The PDK used here is IHP SG13G2 with a modified .lib file: the timing, capacitance and power values were changed, while the .lef, .gds and wire RC files are unchanged. All results below are for the modified .lib, and differ from what the original PDK gives.

**src/rtl/program_counter.sv**
```systemverilog
// -----------------------------------------------------------------------------
// program_counter
//
// 32-bit program counter for the MIMA RV32 fetch stage. The register holds the
// address of the instruction being fetched. On every rising clock edge it
// either steps to the next sequential instruction, loads an absolute jump
// target, or adds a signed offset to the current value.
//
// Ports:
//   clk  in   1   system clock; all state changes on the rising edge
//   rst  in   1   synchronous, active-high reset; loads RESET_VECTOR
//   jmp  in   1   jump request for the current cycle
//   rel  in   1   qualifies jmp: 1 = cur + nxt, 0 = nxt (ignored when jmp=0)
//   nxt  in  32   absolute target, or two's-complement offset when rel=1
//   cur  out 32   current PC, driven straight from the state register
//
// Parameters:
//   RESET_VECTOR  address loaded by reset
//   STEP          sequential increment in bytes (one RV32 instruction)
//
// All arithmetic is modulo 2^32. Wrap-around in either direction is legal, and
// there is no alignment masking: a misaligned target is passed through
// untouched so the trap logic downstream can see it.
// -----------------------------------------------------------------------------
module program_counter #(
  parameter logic [31:0] RESET_VECTOR = 32'h0000_0000,
  parameter logic [31:0] STEP         = 32'd4
) (
  input  logic        clk,
  input  logic        rst,
  input  logic        jmp,
  input  logic        rel,
  input  logic [31:0] nxt,
  output logic [31:0] cur
);

  // Where the next PC value comes from. Naming the choice keeps the priority
  // ordering readable and separates it from the datapath arithmetic.
  typedef enum logic [1:0] {
    SRC_RESET = 2'd0,
    SRC_SEQ   = 2'd1,
    SRC_ABS   = 2'd2,
    SRC_REL   = 2'd3
  } pc_src_e;

  logic [31:0] pc_q;
  logic [31:0] pc_d;
  logic [31:0] seq_addr;
  logic [31:0] rel_addr;
  pc_src_e     pc_src;

  // Both adders are plain 32-bit adds. A carry out of bit 31 is simply
  // dropped, which gives the required wrap-around. A negative offset is just a
  // large unsigned addend, so backward jumps need no special handling.
  assign seq_addr = pc_q + STEP;
  assign rel_addr = pc_q + nxt;

  // Priority: reset over jump, and jump over sequential. rel only has an
  // effect when jmp is set.
  always_comb begin
    // NOTE: every output of a combinational block gets a default before any
    // branch. A missing assignment on some path would infer a latch.
    pc_src = SRC_SEQ;
    if (rst) begin
      pc_src = SRC_RESET;
    end else if (jmp) begin
      pc_src = rel ? SRC_REL : SRC_ABS;
    end
  end

  always_comb begin
    pc_d = seq_addr;
    unique case (pc_src)
      SRC_RESET: pc_d = RESET_VECTOR;
      SRC_SEQ:   pc_d = seq_addr;
      SRC_ABS:   pc_d = nxt;
      SRC_REL:   pc_d = rel_addr;
    endcase
  end

  // Reset is synchronous, so it is just the highest-priority source in the
  // next-state mux above, and the register itself is a plain flop.
  always_ff @(posedge clk) begin
    // NOTE: sequential state uses non-blocking assignment. Every flop then
    // samples its pre-edge inputs, so a relative jump adds nxt to the old PC.
    pc_q <= pc_d;
  end

  // cur comes straight from the register. No input reaches it without first
  // passing through a clock edge.
  assign cur = pc_q;

endmodule

```
**config.mk**
```make
export PLATFORM = ihp-sg13g2
export DESIGN_NAME = program_counter
export DESIGN_NICKNAME = d
export VERILOG_FILES = /design/src/rtl/program_counter.sv
export SDC_FILE = /design/constraint.sdc
export NUM_CORES = 1
export LEC_CHECK = 0
export ABC_CLOCK_PERIOD_IN_PS = 2900
export BUFFER_PORTS_ARGS = -buffer_cell sg13g2_buf_2
export CORE_AREA = 22 22 130 176
export CTS_BUF_LIST = sg13g2_buf_8
export CTS_CLUSTER_DIAMETER = 120
export CTS_CLUSTER_SIZE = 8
export DETAILED_ROUTE_END_ITERATION = 10
export DIE_AREA = 0 0 152 198
export GPL_TIMING_DRIVEN = 0
export LIB_FILES = /design/modified/sg13g2_stdcell_typ_1p20V_25C.lib
export PLACE_DENSITY = 0.62
export SYNTH_ARGS = -nofsm -noshare
export SYNTH_HDL_FRONTEND = slang
export SYNTH_SLANG_ARGS = --single-unit
```
**constraint.sdc**
```tcl
create_clock -name clk -period 2.9 [get_ports clk]
set_clock_uncertainty 0.15 [all_clocks]
set_input_delay 0.145 -clock clk [delete_from_list [all_inputs] [get_ports clk]]
set_output_delay 0.145 -clock clk [all_outputs]
set_load 0.02 [all_outputs]
```
**ihp-sg13g2_excerpts/config.mk**
```make
# Some lines of ihp-sg13g2/config.mk
# A value set with ?= is a default, which the design's own settings replace.
export DONT_USE_CELLS += \
sg13g2_lgcp_1 \
sg13g2_sighold \
sg13g2_slgcp_1 \
sg13g2_dfrbp_2
export CORE_MARGIN ?= 17.5
export PLACE_DENSITY ?= 0.65
export MIN_ROUTING_LAYER    ?= Metal2
export MAX_ROUTING_LAYER    ?= Metal5
```
**ihp-sg13g2_excerpts/tech.lef**
```lef
# Some lines of ihp-sg13g2/lef/sg13g2_tech.lef
LAYER Metal2
  TYPE ROUTING ;
  DIRECTION VERTICAL ;
  PITCH 0.48 ;
  WIDTH 0.20 ;
END Metal2
LAYER Metal3
  TYPE ROUTING ;
  DIRECTION HORIZONTAL ;
  PITCH 0.42 ;
  WIDTH 0.20 ;
END Metal3
LAYER Metal4
  TYPE ROUTING ;
  DIRECTION VERTICAL ;
  PITCH 0.48 ;
  WIDTH 0.20 ;
END Metal4
LAYER Metal5
  TYPE ROUTING ;
  DIRECTION HORIZONTAL ;
  PITCH 0.42 ;
  WIDTH 0.20 ;
END Metal5
# Some lines of ihp-sg13g2/lef/sg13g2_stdcell.lef
SITE CoreSite
  CLASS CORE ;
  SIZE 0.48 BY 3.78 ;
END CoreSite
```
**ihp-sg13g2_excerpts/setRC.tcl**
```tcl
# Some lines of ihp-sg13g2/setRC.tcl
# Resistance in kohm and capacitance in pF, per um of wire. Final timing uses extracted values instead.
set_layer_rc -layer Metal2 -resistance 2.53519E-03 -capacitance 1.69121E-04
set_layer_rc -layer Metal3 -resistance 1.54329E-03 -capacitance 1.82832E-04
set_layer_rc -layer Metal4 -resistance 6.31424E-04 -capacitance 1.66454E-04
set_layer_rc -layer Metal5 -resistance 6.84051E-04 -capacitance 8.57431E-05
set_wire_rc -signal -resistance 2.07259E-03 -capacitance 1.73072E-04
set_wire_rc -clock -resistance 2.48603E-03 -capacitance 1.44812E-04
```
**ihp-sg13g2_excerpts/modified/cells.lib**
```liberty
/* modified .lib (not the original values) */
/* Excerpt of the modified library that the flow read. Cells: for some kinds of gate, the type with
   the most total area after synthesis of the first run. Some cells of the worst setup path after
   layout of the first run are included. Delay tables are given for some arcs of that path, cut to
   the rows and columns near its slews and loads. Of an arc's conditions, only those that set its
   delay on the path are kept. The other tables are samples, cut to their first index points. Other
   cells, attributes and tables are omitted. */
/* /design/modified/sg13g2_stdcell_typ_1p20V_25C.lib (modified) */
library (sg13g2_stdcell_typ_1p20V_25C) {
  delay_model : table_lookup;
  capacitive_load_unit (1,pf);
  leakage_power_unit : "1pW";
  time_unit : "1ns";
  voltage_unit : "1V";
  input_threshold_pct_fall : 50;
  input_threshold_pct_rise : 50;
  nom_voltage : 1.2;
  output_threshold_pct_fall : 50;
  output_threshold_pct_rise : 50;
  slew_lower_threshold_pct_fall : 20;
  slew_lower_threshold_pct_rise : 20;
  slew_upper_threshold_pct_fall : 80;
  slew_upper_threshold_pct_rise : 80;
  power_lut_template (POWER_7x7ds1) {
    variable_1 : input_transition_time;
    variable_2 : total_output_net_capacitance;
  }
  lu_table_template (TIMING_DELAY_7x7ds1) {
    variable_1 : input_net_transition;
    variable_2 : total_output_net_capacitance;
  }
  power_lut_template (passive_POWER_7x1ds1) {
    variable_1 : input_transition_time;
  }
  cell (sg13g2_a21oi_1) {
    area : 9.072;
    cell_leakage_power : 122.49;
    pin (Y) {
      direction : "output";
      function : "!((A1*A2)+B1)";
      internal_power () {
        related_pin : "B1";
        rise_power (POWER_7x7ds1) {
          index_1 ("0.0186, 0.0966, 0.174");
          index_2 ("0.001, 0.0234");
          values ( \
            "0.00244731, 0.00293559", \
            "0.00238244, 0.00266401", \
            "0.00255049, 0.00258047" \
          );
        }
      }
    }
    pin (A1) {
      direction : "input";
      capacitance : 0.00364684;
    }
    pin (A2) {
      direction : "input";
      capacitance : 0.00368988;
    }
    pin (B1) {
      direction : "input";
      capacitance : 0.00348273;
    }
  }
  cell (sg13g2_a22oi_1) {
    area : 10.8486;
    pin (Y) {
      direction : "output";
      function : "!((A1*A2)+(B1*B2))";
      timing () {
        related_pin : "B2";
        timing_sense : negative_unate;
        timing_type : combinational;
        when : "(A1 * !A2)";
        cell_fall (TIMING_DELAY_7x7ds1) {
          index_1 ("0.0966, 0.174, 0.3294");
          index_2 ("0.001, 0.0234");
          values ( \
            "0.0670323, 0.190869", \
            "0.0830803, 0.23131", \
            "0.104812, 0.294619" \
          );
        }
      }
    }
    pin (A1) {
      direction : "input";
      capacitance : 0.00375537;
    }
    pin (A2) {
      direction : "input";
      capacitance : 0.00374578;
    }
    pin (B1) {
      direction : "input";
      capacitance : 0.00367582;
    }
    pin (B2) {
      direction : "input";
      capacitance : 0.00364862;
    }
  }
  cell (sg13g2_and2_1) {
    area : 9.072;
    cell_leakage_power : 143.114;
    pin (X) {
      direction : "output";
      function : "(A*B)";
      timing () {
        related_pin : "A";
        timing_sense : positive_unate;
        timing_type : combinational;
        cell_rise (TIMING_DELAY_7x7ds1) {
          index_1 ("0.0186, 0.0966");
          index_2 ("0.001, 0.0234");
          values ( \
            "0.0464082, 0.0945574", \
            "0.068941, 0.117772" \
          );
        }
      }
    }
    pin (A) {
      direction : "input";
      capacitance : 0.00282224;
    }
    pin (B) {
      direction : "input";
      capacitance : 0.00281509;
    }
  }
  cell (sg13g2_buf_1) {
    area : 7.2576;
    cell_leakage_power : 179.817;
    pin (X) {
      direction : "output";
      function : "A";
    }
    pin (A) {
      direction : "input";
      capacitance : 0.00210495;
    }
  }
  cell (sg13g2_dfrbpq_1) {
    area : 48.9888;
    cell_leakage_power : 847.457;
    pin (Q) {
      direction : "output";
      function : "IQ";
      timing () {
        related_pin : "CLK";
        timing_sense : non_unate;
        timing_type : rising_edge;
        cell_rise (TIMING_DELAY_7x7ds1) {
          index_1 ("0.0186, 0.0966, 0.174");
          index_2 ("0.001, 0.0234, 0.039");
          values ( \
            "0.101603, 0.144011, 0.172167", \
            "0.126024, 0.168806, 0.197037", \
            "0.142709, 0.185413, 0.213636" \
          );
        }
      }
    }
    pin (CLK) {
      direction : "input";
      capacitance : 0.00276968;
      internal_power () {
        rise_power (passive_POWER_7x1ds1) {
          index_1 ("0.0186, 0.0966");
          values ( \
            "0.0206575, 0.0199351" \
          );
        }
      }
    }
    pin (D) {
      direction : "input";
      capacitance : 0.00141962;
    }
    pin (RESET_B) {
      direction : "input";
      capacitance : 0.00508666;
    }
    ff (IQ,IQN) {
      clear : "RESET_B'";
      clocked_on : "CLK";
      next_state : "D";
    }
  }
  cell (sg13g2_dlygate4sd3_1) {
    area : 16.3296;
    pin (X) {
      direction : "output";
      function : "A";
      timing () {
        related_pin : "A";
        timing_sense : positive_unate;
        timing_type : combinational;
        cell_rise (TIMING_DELAY_7x7ds1) {
          index_1 ("0.0186, 0.0966");
          index_2 ("0.001, 0.0234");
          values ( \
            "0.33815, 0.414496", \
            "0.377956, 0.454339" \
          );
        }
      }
    }
    pin (A) {
      direction : "input";
      capacitance : 0.00139663;
    }
  }
  cell (sg13g2_inv_1) {
    area : 5.4432;
    cell_leakage_power : 68.6735;
    pin (Y) {
      direction : "output";
      function : "!(A)";
      timing () {
        related_pin : "A";
        timing_sense : negative_unate;
        timing_type : combinational;
        cell_rise (TIMING_DELAY_7x7ds1) {
          index_1 ("0.0186, 0.0966");
          index_2 ("0.001, 0.0234, 0.039");
          values ( \
            "0.0158348, 0.0653706, 0.0986655", \
            "0.0306717, 0.0980818, 0.132703" \
          );
        }
      }
    }
    pin (A) {
      direction : "input";
      capacitance : 0.00278143;
    }
  }
  cell (sg13g2_mux2_1) {
    area : 18.144;
    cell_leakage_power : 411.386;
    pin (X) {
      direction : "output";
      function : "(!S*A0)+(S*A1)";
      timing () {
        related_pin : "S";
        timing_sense : positive_unate;
        timing_type : combinational;
        when : "(!A0 * A1)";
        cell_fall (TIMING_DELAY_7x7ds1) {
          index_1 ("0.0186, 0.0966");
          index_2 ("0.001, 0.0234");
          values ( \
            "0.094161, 0.15147", \
            "0.120686, 0.178193" \
          );
        }
      }
    }
    pin (A0) {
      direction : "input";
      capacitance : 0.00328105;
    }
    pin (A1) {
      direction : "input";
      capacitance : 0.00340384;
    }
    pin (S) {
      direction : "input";
      capacitance : 0.00595937;
    }
  }
  cell (sg13g2_nand2_1) {
    area : 7.2576;
    cell_leakage_power : 127.556;
    pin (Y) {
      direction : "output";
      function : "!(A*B)";
      timing () {
        related_pin : "A";
        timing_sense : negative_unate;
        timing_type : combinational;
        cell_rise (TIMING_DELAY_7x7ds1) {
          index_1 ("0.0186, 0.0966, 0.174");
          index_2 ("0.001, 0.0234, 0.039");
          values ( \
            "0.0147667, 0.0564592, 0.0845624", \
            "0.0284086, 0.0841834, 0.113289", \
            "0.0352165, 0.10615, 0.138732" \
          );
        }
      }
    }
    pin (A) {
      direction : "input";
      capacitance : 0.00320338;
    }
    pin (B) {
      direction : "input";
      capacitance : 0.00330571;
    }
  }
  cell (sg13g2_nor2_1) {
    area : 7.2576;
    cell_leakage_power : 135.165;
    pin (Y) {
      direction : "output";
      function : "!(A+B)";
    }
    pin (A) {
      direction : "input";
      capacitance : 0.00249336;
    }
    pin (B) {
      direction : "input";
      capacitance : 0.00239363;
    }
  }
  cell (sg13g2_nor4_2) {
    area : 21.7728;
    pin (Y) {
      direction : "output";
      function : "!(A+B+C+D)";
      timing () {
        related_pin : "B";
        timing_sense : negative_unate;
        timing_type : combinational;
        cell_rise (TIMING_DELAY_7x7ds1) {
          index_1 ("0.0966, 0.174, 0.3294");
          index_2 ("0.001, 0.0468, 0.078");
          values ( \
            "0.131772, 0.407908, 0.592791", \
            "0.148284, 0.429142, 0.614416", \
            "0.171035, 0.469407, 0.655678" \
          );
        }
      }
    }
    pin (A) {
      direction : "input";
      capacitance : 0.00472228;
    }
    pin (B) {
      direction : "input";
      capacitance : 0.00468807;
    }
    pin (C) {
      direction : "input";
      capacitance : 0.00465109;
    }
    pin (D) {
      direction : "input";
      capacitance : 0.00453786;
    }
  }
  cell (sg13g2_o21ai_1) {
    area : 9.072;
    cell_leakage_power : 196.292;
    pin (Y) {
      direction : "output";
      function : "!((A1+A2)*B1)";
      timing () {
        related_pin : "A2";
        timing_sense : negative_unate;
        timing_type : combinational;
        cell_rise (TIMING_DELAY_7x7ds1) {
          index_1 ("0.0186, 0.0966");
          index_2 ("0.001, 0.0234, 0.039");
          values ( \
            "0.0473719, 0.175255, 0.262226", \
            "0.0711969, 0.204114, 0.29137" \
          );
        }
      }
    }
    pin (A1) {
      direction : "input";
      capacitance : 0.00394471;
    }
    pin (A2) {
      direction : "input";
      capacitance : 0.0039085;
    }
    pin (B1) {
      direction : "input";
      capacitance : 0.00375527;
    }
  }
  cell (sg13g2_or3_1) {
    area : 12.7008;
    cell_leakage_power : 152.404;
    pin (X) {
      direction : "output";
      function : "(A+B+C)";
      timing () {
        related_pin : "A";
        timing_sense : positive_unate;
        timing_type : combinational;
        cell_rise (TIMING_DELAY_7x7ds1) {
          index_1 ("0.0186, 0.0966, 0.174");
          index_2 ("0.001, 0.0234");
          values ( \
            "0.0593919, 0.121621", \
            "0.0970066, 0.159599", \
            "0.12258, 0.186177" \
          );
        }
      }
    }
    pin (A) {
      direction : "input";
      capacitance : 0.00306119;
    }
    pin (B) {
      direction : "input";
      capacitance : 0.0029826;
    }
    pin (C) {
      direction : "input";
      capacitance : 0.00283563;
    }
  }
  cell (sg13g2_tiehi) {
    area : 7.2576;
    cell_leakage_power : 112.068;
    pin (L_HI) {
      direction : "output";
      function : "1";
    }
  }
  cell (sg13g2_xnor2_1) {
    area : 14.5152;
    cell_leakage_power : 266.831;
    pin (Y) {
      direction : "output";
      function : "!(A^B)";
      timing () {
        related_pin : "A";
        timing_sense : non_unate;
        timing_type : combinational;
        cell_rise (TIMING_DELAY_7x7ds1) {
          index_1 ("0.0186, 0.0966");
          index_2 ("0.001, 0.0234, 0.039");
          values ( \
            "0.0516763, 0.177094, 0.26253", \
            "0.0778409, 0.207654, 0.293435" \
          );
        }
      }
      internal_power () {
        related_pin : "B";
        rise_power (POWER_7x7ds1) {
          index_1 ("0.0186, 0.0966, 0.174");
          index_2 ("0.001, 0.0234");
          values ( \
            "0.014557, 0.0144965", \
            "0.01394, 0.0142285", \
            "0.0139502, 0.014254" \
          );
        }
      }
    }
    pin (A) {
      direction : "input";
      capacitance : 0.00685858;
    }
    pin (B) {
      direction : "input";
      capacitance : 0.00620774;
    }
  }
}
```
Results with the modified .lib:
After elaboration in Yosys (flattened, before gate mapping):

Cells that the tools add are included.

* register bits after elaboration: 32
* latch bits: 0
* memory bits (writable): 0
* bits in read-only memories: 0
* bits of input ports: 36
* output and inout bits: 32
* word-level logic and storage cells: 11
* memories: 0

* $add $sub $neg: 2
* multipliers: 0
* div/mod/pow operators: 0
* magnitude comparators: 0
* eq/ne operators: 3
* shift operators: 0
* muxes and demuxes: 4
* bitwise operators: 0
* reductions and logical operators: 1

Operator list (number)
* $pmux W32 S4: 1
* $add A32 B3 Y32 const B: 1
* $add A32 B32 Y32: 1
* $eq A2 B2 Y1 const B: 2
* $mux W2: 2
* $eq A2 B1 Y1 const B: 1
* $logic_not A2 Y1: 1
* $mux W1: 1

Logic depth before layout (Yosys ltp):

Gate-level depths: netlist of the first run.

* depth after elaboration: 5
* depth in mapped cells: 15
* depth with buffers taken out: 12

Worst setup path before layout of the first run:

No wires, ideal clock.

* kind: register to register
* start point: reg pc_q[0], in the netlist cur[0]
* end point: reg pc_q[31], in the netlist cur[31]
* library setup time: 81 ps
* arrival time: 2026 ps
* required time: 2669 ps
* path slack: 643 ps
* cell stages (with the launch flop): 15
* buffers on the path: 2
* period minus slack after synthesis: 2257 ps
* cell sequence: dfrbpq_1 buf_16 a21oi_2 a221oi_1 a22oi_1 o21ai_1 o21ai_1 a21oi_2 a221oi_1 nor4_2 a21o_2 a221oi_1 buf_4 mux2_2 nand4_1

* cells in the longest elaborated chain, start to end: 2
* elaborated cells between the ends (all ways): 3
* those cells by class: add/sub (2); mux (1)

RTL lines
* start: declaration: RTL line 46 `logic [31:0] pc_q;`
* start signal: assignment: RTL line 86 `pc_q <= pc_d;`
* $add A32 B32 Y32 or $add A32 B3 Y32 (tied branches): RTL line 56, 55
* $pmux W32 S4 (*): RTL line 73 `unique case (pc_src)`

Every way passes the cells marked *; elsewhere a longest branch is shown, timed or not.

Final worst setup path of the first run:

* start point: in nxt[0]
* end point: reg pc_q[30], in the netlist cur[30]

* cells in the longest elaborated chain, start to end: 2

RTL lines
* start: declaration: RTL line 33 `input logic [31:0] nxt,`
* $add A32 B32 Y32: RTL line 56 `assign rel_addr = pc_q + nxt;`
* $pmux W32 S4: RTL line 73

No other way between the ends.

Cells and area after synthesis of the first run, for the excerpt's cell types:

Instances and area
* dfrbpq_1: number 32, area 1567.6 um^2
* xnor2_1: number 49, area 711.2 um^2
* a21oi_1: number 58, area 526.2 um^2
* nor2_1: number 67, area 486.3 um^2
* o21ai_1: number 51, area 462.7 um^2
* nand2_1: number 63, area 457.2 um^2
* buf_1: number 50, area 362.9 um^2
* a22oi_1: number 16, area 173.6 um^2
* inv_1: number 29, area 157.9 um^2
* and2_1: number 16, area 145.2 um^2
* mux2_1: number 6, area 108.9 um^2
* or3_1: number 8, area 101.6 um^2
* nor4_2: number 1, area 21.8 um^2
* tiehi: number 1, area 7.3 um^2
* types not in the excerpt (23): number 152, area 1919.6 um^2
* total: number 599, area 7209.8 um^2

Cell delays on the worst setup path of the routed design of the first run:

Loads are pin plus wire capacitance. Wire resistance can move a delay away from a plain table lookup.

* kind: input to register
* input arrival: 0.1450 ns

Arc by arc
* dlygate4sd3_1: timing arc A->X, edge in and out rise->rise, input wire delay 0.0000 ns, slew at the input 0.0000 ns, load 0.0168 pF, arc delay 0.3825 ns, output arrival 0.5275 ns
* buf_16: timing arc A->X, edge in and out rise->rise, input wire delay 0.0001 ns, slew at the input 0.0848 ns, load 0.0309 pF, arc delay 0.0920 ns, output arrival 0.6196 ns
* a21oi_2: timing arc A1->Y, edge in and out rise->fall, input wire delay 0.0004 ns, slew at the input 0.0240 ns, load 0.0129 pF, arc delay 0.0711 ns, output arrival 0.6910 ns
* a221oi_1: timing arc A2->Y, edge in and out fall->rise, input wire delay 0.0002 ns, slew at the input 0.0618 ns, load 0.0125 pF, arc delay 0.2670 ns, output arrival 0.9583 ns
* a22oi_1: timing arc B2->Y, edge in and out rise->fall, input wire delay 0.0002 ns, slew at the input 0.2425 ns, load 0.0073 pF, arc delay 0.1392 ns, output arrival 1.0977 ns
* o21ai_1: timing arc A1->Y, edge in and out fall->rise, input wire delay 0.0001 ns, slew at the input 0.1183 ns, load 0.0278 pF, arc delay 0.2377 ns, output arrival 1.3355 ns
* o21ai_1: timing arc B1->Y, edge in and out rise->fall, input wire delay 0.0006 ns, slew at the input 0.2416 ns, load 0.0170 pF, arc delay 0.1437 ns, output arrival 1.4798 ns
* a21oi_2: timing arc A1->Y, edge in and out fall->rise, input wire delay 0.0002 ns, slew at the input 0.1213 ns, load 0.0290 pF, arc delay 0.1810 ns, output arrival 1.6610 ns
* a221oi_1: timing arc A2->Y, edge in and out rise->fall, input wire delay 0.0004 ns, slew at the input 0.1594 ns, load 0.0144 pF, arc delay 0.1956 ns, output arrival 1.8570 ns
* nor4_2: timing arc B->Y, edge in and out fall->rise, input wire delay 0.0003 ns, slew at the input 0.1537 ns, load 0.0158 pF, arc delay 0.2344 ns, output arrival 2.0916 ns
* a21o_2: timing arc A1->X, edge in and out rise->rise, input wire delay 0.0001 ns, slew at the input 0.1910 ns, load 0.0128 pF, arc delay 0.1974 ns, output arrival 2.2891 ns
* a221oi_1: timing arc B2->Y, edge in and out rise->fall, input wire delay 0.0001 ns, slew at the input 0.0528 ns, load 0.0050 pF, arc delay 0.0904 ns, output arrival 2.3796 ns
* buf_4: timing arc A->X, edge in and out fall->fall, input wire delay 0.0000 ns, slew at the input 0.0880 ns, load 0.0334 pF, arc delay 0.1158 ns, output arrival 2.4955 ns
* mux2_1: timing arc S->X, edge in and out fall->fall, input wire delay 0.0007 ns, slew at the input 0.0398 ns, load 0.0053 pF, arc delay 0.1123 ns, output arrival 2.6085 ns
* o21ai_1: timing arc A2->Y, edge in and out fall->rise, input wire delay 0.0000 ns, slew at the input 0.0354 ns, load 0.0035 pF, arc delay 0.0671 ns, output arrival 2.6756 ns

* arrival time: 2.6756 ns
* required time: 2.8330 ns
* path slack: 0.1574 ns

Results with the modified .lib:
==> results of run 1 <==
## routing by layer
metal	up-vias	GRT usage	wire, µm
Metal1	2255	-	-
Metal2	1964	0.225	9580
Metal3	184	0.113	7240
Metal4	4	0.00692	1260
Metal5	-	0	45
## cells by family after synthesis
logic type	synth area share
multiplexers	0.0234
other	0.00101
AO/OA/AOI/OAI	0.201
buffers and inverters	0.116
AND/OR/NAND/NOR	0.304
flip-flops	0.217
XOR/XNOR	0.137
## stage by stage
stage | instances | setup WS, ns
final | 714 | 0.157
after global routing | 714 | 0.0223
after CTS | 712 | 0.0983
after detailed placement | 702 | 0.168
after global placement | 678 | 0.340
after floorplan | 630 | 0.643
## area by class of cell
| cell class | instances | area [µm²] | share of cell area |
|---|---|---|---|
| multi-input combinational | 473 | 4800 | 0.579 |
| sequential | 32 | 1570 | 0.189 |
| buffer | 62 | 662 | 0.0799 |
| timing repair buffer | 75 | 640 | 0.0773 |
| tie | 32 | 232 | 0.0280 |
| clock buffer | 9 | 212 | 0.0256 |
| inverter | 31 | 172 | 0.0208 |
## where the power goes
group          internal, mW  total [mW]  switching [mW]
combinational         0.289       0.585           0.296
clock                 0.248       0.384           0.135
sequential             1.21        1.23          0.0164
## Yosys cell counts
cell / n
nand3_1: 17
buf_8: 7
inv_1: 29
nor4_2: 1
or2_2: 1
a21o_1: 9
nor3_1: 24
nand4_1: 12
dfrbpq_1: 32
tiehi: 1
o21ai_1: 51
nand3b_1: 7
inv_2: 2
nor4_1: 4
or2_1: 8
xor2_1: 19
nand2_1: 63
or3_2: 2
a221oi_1: 9
a21oi_1: 58
nor2_1: 67
xnor2_1: 49
and2_1: 16
or3_1: 8
a22oi_1: 16
and3_1: 6
buf_1: 50
mux2_1: 6
buf_16: 2
mux2_2: 3
nor2_2: 2
buf_4: 3
and4_1: 5
nand2b_1: 5
a21oi_2: 2
nor2b_1: 2
a21o_2: 1
## worst paths after layout
check / slack [ns] / endpoint / start / depth (start not counted)
setup / recovery: 0.16 / cur[30]$_SDFF_PN0_ / nxt[0] / 15
hold / removal: 0.07 / cur[22]$_SDFF_PN0_ / nxt[22] / 4
setup reg to reg: 0.22 / cur[30]$_SDFF_PN0_ / cur[2]$_SDFF_PN0_ / 15
hold reg to reg: 0.17 / cur[1]$_SDFFCE_PN0N_ / cur[0]$_SDFFCE_PN0N_ / 3
## critical path: stages
cell and delay, ns:
dlygate4sd3_1 0.38, buf_16 0.09, a21oi_2 0.07, a221oi_1 0.27, a22oi_1 0.14, o21ai_1 0.24, o21ai_1 0.14, a21oi_2 0.18
a221oi_1 0.20, nor4_2 0.23, a21o_2 0.20, a221oi_1 0.09, buf_4 0.12, mux2_1 0.11, o21ai_1 0.07
## what timing repair did
action | in CTS | in global routing
setup endpoints to repair | 0 | 4
setup buffers | 0 | 2
endpoints found under the hold margin | 1 | 0
hold buffers | 1 | 0
==> metrics.md, run 1 <==
| Metric | Value |
|---|---|
| Unrepaired setup endpoints after global routing | `no` |
| Pwr dens | `265 nW/µm²` |
| Largest cells by area after synthesis | `dfrbpq_1 22%, xnor2_1 9.9%, a21oi_1 7.3%, nor2_1 6.7%, o21ai_1 6.4%` |
| Drt total wl | `18100 µm` |
| Final Critical Period | `2.74 ns` |
| Rows | `40` |
| Max Slew Vio Count | `0` |
| Min-delay worst type | `in -> reg` |
| DRC | `0` |
| TritonRoute pass-1 iters | `4` |
| Max-fanout violation count | `0` |
| First-pass GRT wire length | `27500 µm` |
| VDD IR max | `7670 µV` |
| Seq/Total Area, Yosys | `0.217` |
| Seq cells post-synth | `32` |
| Initial DRC count | `315` |
| Boundary Pins | `68` |
| Clock Latency Late Sink | `0.17 ns` |
| Final GP Congestion | `0.507` |
| CTS tree | `done` |
| Synthesis warning total | `1` |
| Reg clk slew, reported paths | `0.02 ns` |
| Maxcap violations | `0` |
| CP Max Fanout | `6` |
| Final Core Density | `0.510` |
| Vias in the first global route | `4079` |
| Cell variety after synth | `37` |
| Yosys top cell by area | `dfrbpq_1` |
| TritonCTS buffer count | `9` |
| Syn Area/Cell | `12.0 µm²` |
| Clock Tree Root | `buf_8` |
| H-tree depth | `3` |
| Tapcell Cnt | `0` |
| FILL cells | `1055` |
| Synth top area share | `0.217` |
| Starting density of the core | `0.444` |
| Final setup vio count | `0` |
| Most frequent cells in the layout | `76 x buf_1, 67 x nor2_1, 63 x nand2_1, 58 x a21oi_1, 51 x o21ai_1` |
| Synthesized area | `7210 µm²` |
| Most common cell after layout, fill and taps aside | `buf_1` |
| Port buffer count | `48` |
| Routed vias/inst | `6.17` |
| CP Class | `in -> reg` |
| Initial antenna violation count | `0` |
| Final worst path period share | `0.946` |
| Hold_ws | `0.0691 ns` |
| Max frequency | `365 MHz` |
| Share of cells above drive strength 1 | `0.116` |
| Growth of design area from synthesis to finish | `14.9%` |
| WL/cell | `25.4 µm` |
| Die X | `152 µm` |
| Post-route ant nets | `0` |
| Global route overflow | `0` |
| Leak | `963 nW` |
| Ant diodes | `0` |
| Number of flip-flops in the largest register | `32` |
| Largest net degree at the start of global routing | `9` |
| Total Routing Usage GR | `0.0822` |
| Post-DP Area | `8050 µm²` |
| CP Capture Type | `register` |
| Clk sink count | `32` |
| Pwr Total | `2.20 mW` |
| Headroom to the max-slew limit | `0.827` |
| Final TNS setup | `0 ns` |
| Dpl hpwl | `14700 µm` |
| Crit start category | `input port` |
| Worst Tran Pin Value | `0.433 ns` |
| Status | `finished clean` |
| Number of nets in the layout | `752` |
| CORE AREA | `16300 µm²` |
| DIE AREA | `30100 µm²` |
| Final Instance Area | `8290 µm²` |
| Via count | `4407` |
| Die Y | `198 µm` |
| Endpoints failing hold | `0` |
| Syn Inst Count | `599` |
| PostCTS Resize Cnt | `0` |
| Worst Path Required | `2.83 ns` |
| CP arrival | `2.68 ns` |
| Max Root-Sink Buffers | `2` |
No activity file was read; power rests on OpenSTA's default activity.
==> inputs of run 2 (changes only) <==
--- a/config.mk
+++ b/config.mk
@@ -16,4 +16,5 @@
 export GPL_TIMING_DRIVEN = 0
 export LIB_FILES = /design/modified/sg13g2_stdcell_typ_1p20V_25C.lib
+export MAX_ROUTING_LAYER = Metal4
 export PLACE_DENSITY = 0.62
 export SYNTH_ARGS = -nofsm -noshare
==> constraint.sdc (replaced) <==
create_clock -name clk -period 2.9 [get_ports clk]
set_clock_uncertainty 0.15 [all_clocks]
set_input_delay 0.435 -clock clk [delete_from_list [all_inputs] [get_ports clk]]
set_output_delay 0.435 -clock clk [all_outputs]
set_load 0.02 [all_outputs]
Results with the modified .lib:
==> metrics.md, run 2 (synthesis results as in run 1) <==
| Metric | Value |
|---|---|
| Die Y | `198 µm` |
| CP Capture Type | `register` |
| Worst Tran Pin Value | `0.436 ns` |
| Leak | `963 nW` |
| Dpl hpwl | `14700 µm` |
| Die X | `152 µm` |
| Via count | `4419` |
| Drt total wl | `18200 µm` |
| Total Routing Usage GR | `0.115` |
| CP Max Fanout | `5` |
| Final GP Congestion | `0.628` |
| TritonCTS buffer count | `9` |
| Ant diodes | `0` |
| First-pass GRT wire length | `27600 µm` |
| Headroom to the max-slew limit | `0.826` |
| Number of flip-flops in the largest register | `32` |
| Clock Tree Root | `buf_8` |
| Clk sink count | `32` |
| Max frequency | `381 MHz` |
| CP arrival | `2.56 ns` |
| Min-Delay Endpoint | `cur[1]$_SDFFCE_PN0N_` |
| CTS tree | `done` |
| Global route overflow | `0` |
| Number of nets in the layout | `752` |
| Unrepaired setup endpoints after global routing | `no` |
| Reg clk slew, reported paths | `0.02 ns` |
| Crit start category | `input port` |
| Max-fanout violation count | `0` |
| Max incr delay on CP | `0.31 ns` |
| Final Core Density | `0.509` |
| Final worst path period share | `0.906` |
| Maxcap violations | `0` |
| Min-delay worst type | `reg -> reg` |
| Worst Path Required | `2.83 ns` |
| CP Class | `in -> reg` |
| H-tree depth | `3` |
| Delay-heaviest family, CP | `compound AO/OA/AOI/OAI gates` |
| Final Critical Period | `2.63 ns` |
| VDD IR max | `7680 µV` |
| R2R Path End | `cur[30]$_SDFF_PN0_` |
| Endpoints failing hold | `0` |
| Share of cells above drive strength 1 | `0.118` |
| CP Cell Sequence | `buf_2, a21oi_1, a221oi_1, buf_2, a22oi_1, o21ai_1, o21ai_1, a21oi_2, a221oi_1, nor4_1, or3_2, a221oi_1, buf_4, mux2_1, o21ai_1` |
| Initial DRC count | `309` |
| WP buf/inv | `3` |
| Final setup vio count | `0` |
| Largest net degree at the start of global routing | `9` |
| Worst R2R Start | `cur[2]$_SDFF_PN0_` |
| Growth of design area from synthesis to finish | `14.8%` |
| Rows | `40` |
| WHS Path Cells | `3` |
| Final TNS setup | `0 ns` |
| Worst R2R Path Depth | `16` |
| Most common cell after layout, fill and taps aside | `buf_1` |
| TritonRoute pass-1 iters | `4` |
| Vias in the first global route | `4097` |
| DRC | `0` |
| Post-route ant nets | `0` |
| Hold path startpoint | `cur[0]$_SDFFCE_PN0N_` |
| Pwr dens | `265 nW/µm²` |
| Routed vias/inst | `6.19` |
| CORE AREA | `16300 µm²` |
| WL/cell | `25.4 µm` |
| Clock Latency Late Sink | `0.17 ns` |
| Max Slew Vio Count | `0` |
| Pwr Total | `2.19 mW` |
| Reg2reg setup slack | `0.28 ns` |
| DIE AREA | `30100 µm²` |
| Most frequent cells in the layout | `76 x buf_1, 67 x nor2_1, 63 x nand2_1, 58 x a21oi_1, 51 x o21ai_1` |
| Boundary Pins | `68` |
| Starting density of the core | `0.444` |
| Tapcell Cnt | `0` |
| Status | `finished clean` |
| Initial antenna violation count | `0` |
| CP max-delay cell | `a221oi_1` |
| Max Root-Sink Buffers | `2` |
| Port buffer count | `48` |
-- run 2: routing by layer --
layer   global-route usage  wire [µm]  up-vias  share of wire
Metal4             0.00692       1280        0          0.071
Metal3               0.111       7220      186           0.40
Metal5                   -          0        -              0
Metal1                   -          -     2258              -
Metal2               0.229       9660     1975           0.53
-- run 2: tightest hold or removal path: stages (launching register included) --
cell	delay, ns
dfrbpq_1	0.13
buf_16	0.08
nand3_1	0.03
a21oi_1	0.05
-- run 2: final cells by class --
type	count	area, µm²
fillers	1056	7980
plain buffers	62	662
inverters	31	172
multi-input cells	473	4800
tie cells	32	232
clock buffers	9	212
repair buffers	75	633
flip-flops and latches	32	1570
-- run 2: worst max-delay path by stage --
| stage | depth (start not counted) | slack (ns) | to | from |
|---|---|---|---|---|
| after detailed placement | 14 | 0.03 | cur[30]$_SDFF_PN0_ | nxt[2] |
| after global routing | 16 | 0.1 | cur[30]$_SDFF_PN0_ | cur[2]$_SDFF_PN0_ |
| after floorplan | 14 | 0.42 | cur[31]$_SDFF_PN0_ | nxt[0] |
| after CTS | 15 | 0.14 | cur[30]$_SDFF_PN0_ | cur[2]$_SDFF_PN0_ |
| final | 15 | 0.27 | cur[30]$_SDFF_PN0_ | nxt[2] |
| after global placement | 14 | 0.05 | cur[30]$_SDFF_PN0_ | nxt[2] |
-- run 2: through the flow --
stage          instances  setup slack, ns  hold slack (ns)  instance area, µm²
3_3_place_gp         678           0.0504            0.160                7870
3_5_place_dp         702           0.0263            0.164                8050
4_1_cts              711            0.143            0.170                8260
6_report             714            0.272            0.166                8280
5_1_grt              714           0.0958            0.184                8280
2_1_floorplan        630            0.423            0.176                7440
-- run 2: power by group --
group	total (mW)	internal, mW	switching, mW
logic	0.585	0.289	0.297
clock network	0.382	0.248	0.134
registers	1.23	1.21	0.0165
-- run 2: what timing repair did --
action                     CTS  global route
hold buffers                 0             0
setup buffers                0             3
setup endpoints to repair    0             4
hold endpoints to repair     0             0
resized for setup            0             0
==> inputs of run 3 (changes only) <==
- PLACE_DENSITY: 0.62 -> 0.72
Results with the modified .lib:
==> metrics.md, run 3 (synthesis results as in run 1) <==
| Metric | Value |
|---|---|
| Die Y | `198 µm` |
| Global route overflow | `0` |
| WP buf/inv | `4` |
| Final setup vio count | `0` |
| Dpl hpwl | `14500 µm` |
| Drt total wl | `17800 µm` |
| Reg2reg setup slack | `0.16 ns` |
| DIE AREA | `30100 µm²` |
| CP arrival | `2.68 ns` |
| Max-fanout violation count | `0` |
| Finished Layout Cells | `714` |
| Max frequency | `365 MHz` |
| CP Cell Sequence | `buf_8, buf_1, a21oi_1, a221oi_1, buf_2, a22oi_1, o21ai_1, o21ai_1, a21oi_2, a221oi_1, nor4_1, or3_2, a221oi_1, buf_4, mux2_1, o21ai_1` |
| Clk sink count | `32` |
| Metal4 wire len | `1450 µm` |
| Pwr dens | `265 nW/µm²` |
| Worst Path Required | `2.84 ns` |
| Status | `finished clean` |
| Growth of design area from synthesis to finish | `14.8%` |
| CORE AREA | `16300 µm²` |
| Starting density of the core | `0.444` |
| Vias in the first global route | `4120` |
| Via count | `4558` |
| Hold_ws | `0.175 ns` |
| CTS tree | `done` |
| Maxcap violations | `0` |
| PostCTS Resize Cnt | `0` |
| Most common cell after layout, fill and taps aside | `buf_1` |
| TritonRoute pass-1 iters | `5` |
| Metal3 WL | `6880 µm` |
| Clock Tree Root | `buf_8` |
| Rows | `40` |
| Share of cells above drive strength 1 | `0.118` |
| Delay-heaviest family, CP | `compound AO/OA/AOI/OAI gates` |
| Max Slew Vio Count | `0` |
| Most frequent cells in the layout | `76 x buf_1, 67 x nor2_1, 63 x nand2_1, 58 x a21oi_1, 51 x o21ai_1` |
| Initial antenna violation count | `0` |
| Reg clk slew, reported paths | `0.03 ns` |
| Initial DRC count | `395` |
| DRC | `0` |
| Boundary Pins | `68` |
| CP Max Fanout | `8` |
| Postcts setup bufs | `0` |
| Top sig layer | `Metal4` |
| H-tree depth | `3` |
| Worst Tran Pin Value | `0.384 ns` |
| First-pass GRT wire length | `27400 µm` |
| Headroom to the max-slew limit | `0.847` |
| Max incr delay on CP | `0.34 ns` |
| CP max-delay cell | `a221oi_1` |
| Crit start category | `register` |
| CP Class | `reg -> reg` |
| Final GP Congestion | `0.629` |
| Ant diodes | `0` |
| Min-delay worst type | `reg -> reg` |
| Port buffer count | `48` |
| Total Routing Usage GR | `0.112` |
| CP Capture Type | `register` |
| Tapcell Cnt | `0` |
| Number of flip-flops in the largest register | `32` |
| Number of nets in the layout | `752` |
| VDD IR max | `3200 µV` |
| Final worst path period share | `0.946` |
| TritonCTS buffer count | `9` |
| CTS Hold Buffers Added | `0` |
| Final Critical Period | `2.74 ns` |
| Largest net degree at the start of global routing | `9` |
| Leak | `971 nW` |
| Die X | `152 µm` |
| Post-Place Cells | `702` |
| Max Root-Sink Buffers | `2` |
| WL/cell | `25.0 µm` |
| Routed vias/inst | `6.38` |
| Wire length on Metal2 | `9500 µm` |
| Post-route ant nets | `0` |
| Endpoints failing hold | `0` |
| Clock Latency Late Sink | `0.17 ns` |
## run 3: per-layer routing
layer	vias to the layer above	GRT usage
Metal5	-	-
Metal1	2252	-
Metal4	0	0.00446
Metal3	211	0.106
Metal2	2095	0.228
## run 3: worst paths after layout
| check | from | end | depth (start not counted) |
|---|---|---|---|
| min | cur[31]$_SDFF_PN0_ | cur[31]$_SDFF_PN0_ | 3 |
| max | cur[2]$_SDFF_PN0_ | cur[30]$_SDFF_PN0_ | 16 |
| max reg2reg | cur[2]$_SDFF_PN0_ | cur[30]$_SDFF_PN0_ | 16 |
| min reg2reg | cur[31]$_SDFF_PN0_ | cur[31]$_SDFF_PN0_ | 3 |
## run 3: worst min-delay path: cells and delay by family, from the launching register on
family / cells / cell delay (ns)
and+or+nand+nor: 2 / 0.06
xor gates and xnor gates: 1 / 0.08
DFF: 1 / 0.15
## run 3: report_power, final
group / internal (mW) / total [mW] / switching [mW]
logic: 0.289 / 0.585 / 0.296
registers: 1.21 / 1.23 / 0.0160
clock network: 0.248 / 0.381 / 0.133
## run 3: cell type report
cell class	count	area [µm²]
timing repair buffer	75	633
buffer	62	662
fill	1036	7980
multi-input combinational	473	4800
tie	32	232
clock buffer	9	212
inverter	31	172
sequential	32	1570
## run 3: stage by stage
step	total power [mW]	cell area, µm²	TNS [ns]	utilization	setup slack, ns
2_1_floorplan	1.68	7440	0	-	0.423
3_3_place_gp	1.79	7870	0	0.484	0.0723
3_5_place_dp	1.81	8050	-0.0636	0.495	-0.0248
4_1_cts	2.20	8260	0	0.508	0.0915
5_1_grt	2.27	8280	-0.00710	0.509	-0.00710
6_report	2.19	8280	0	0.509	0.157
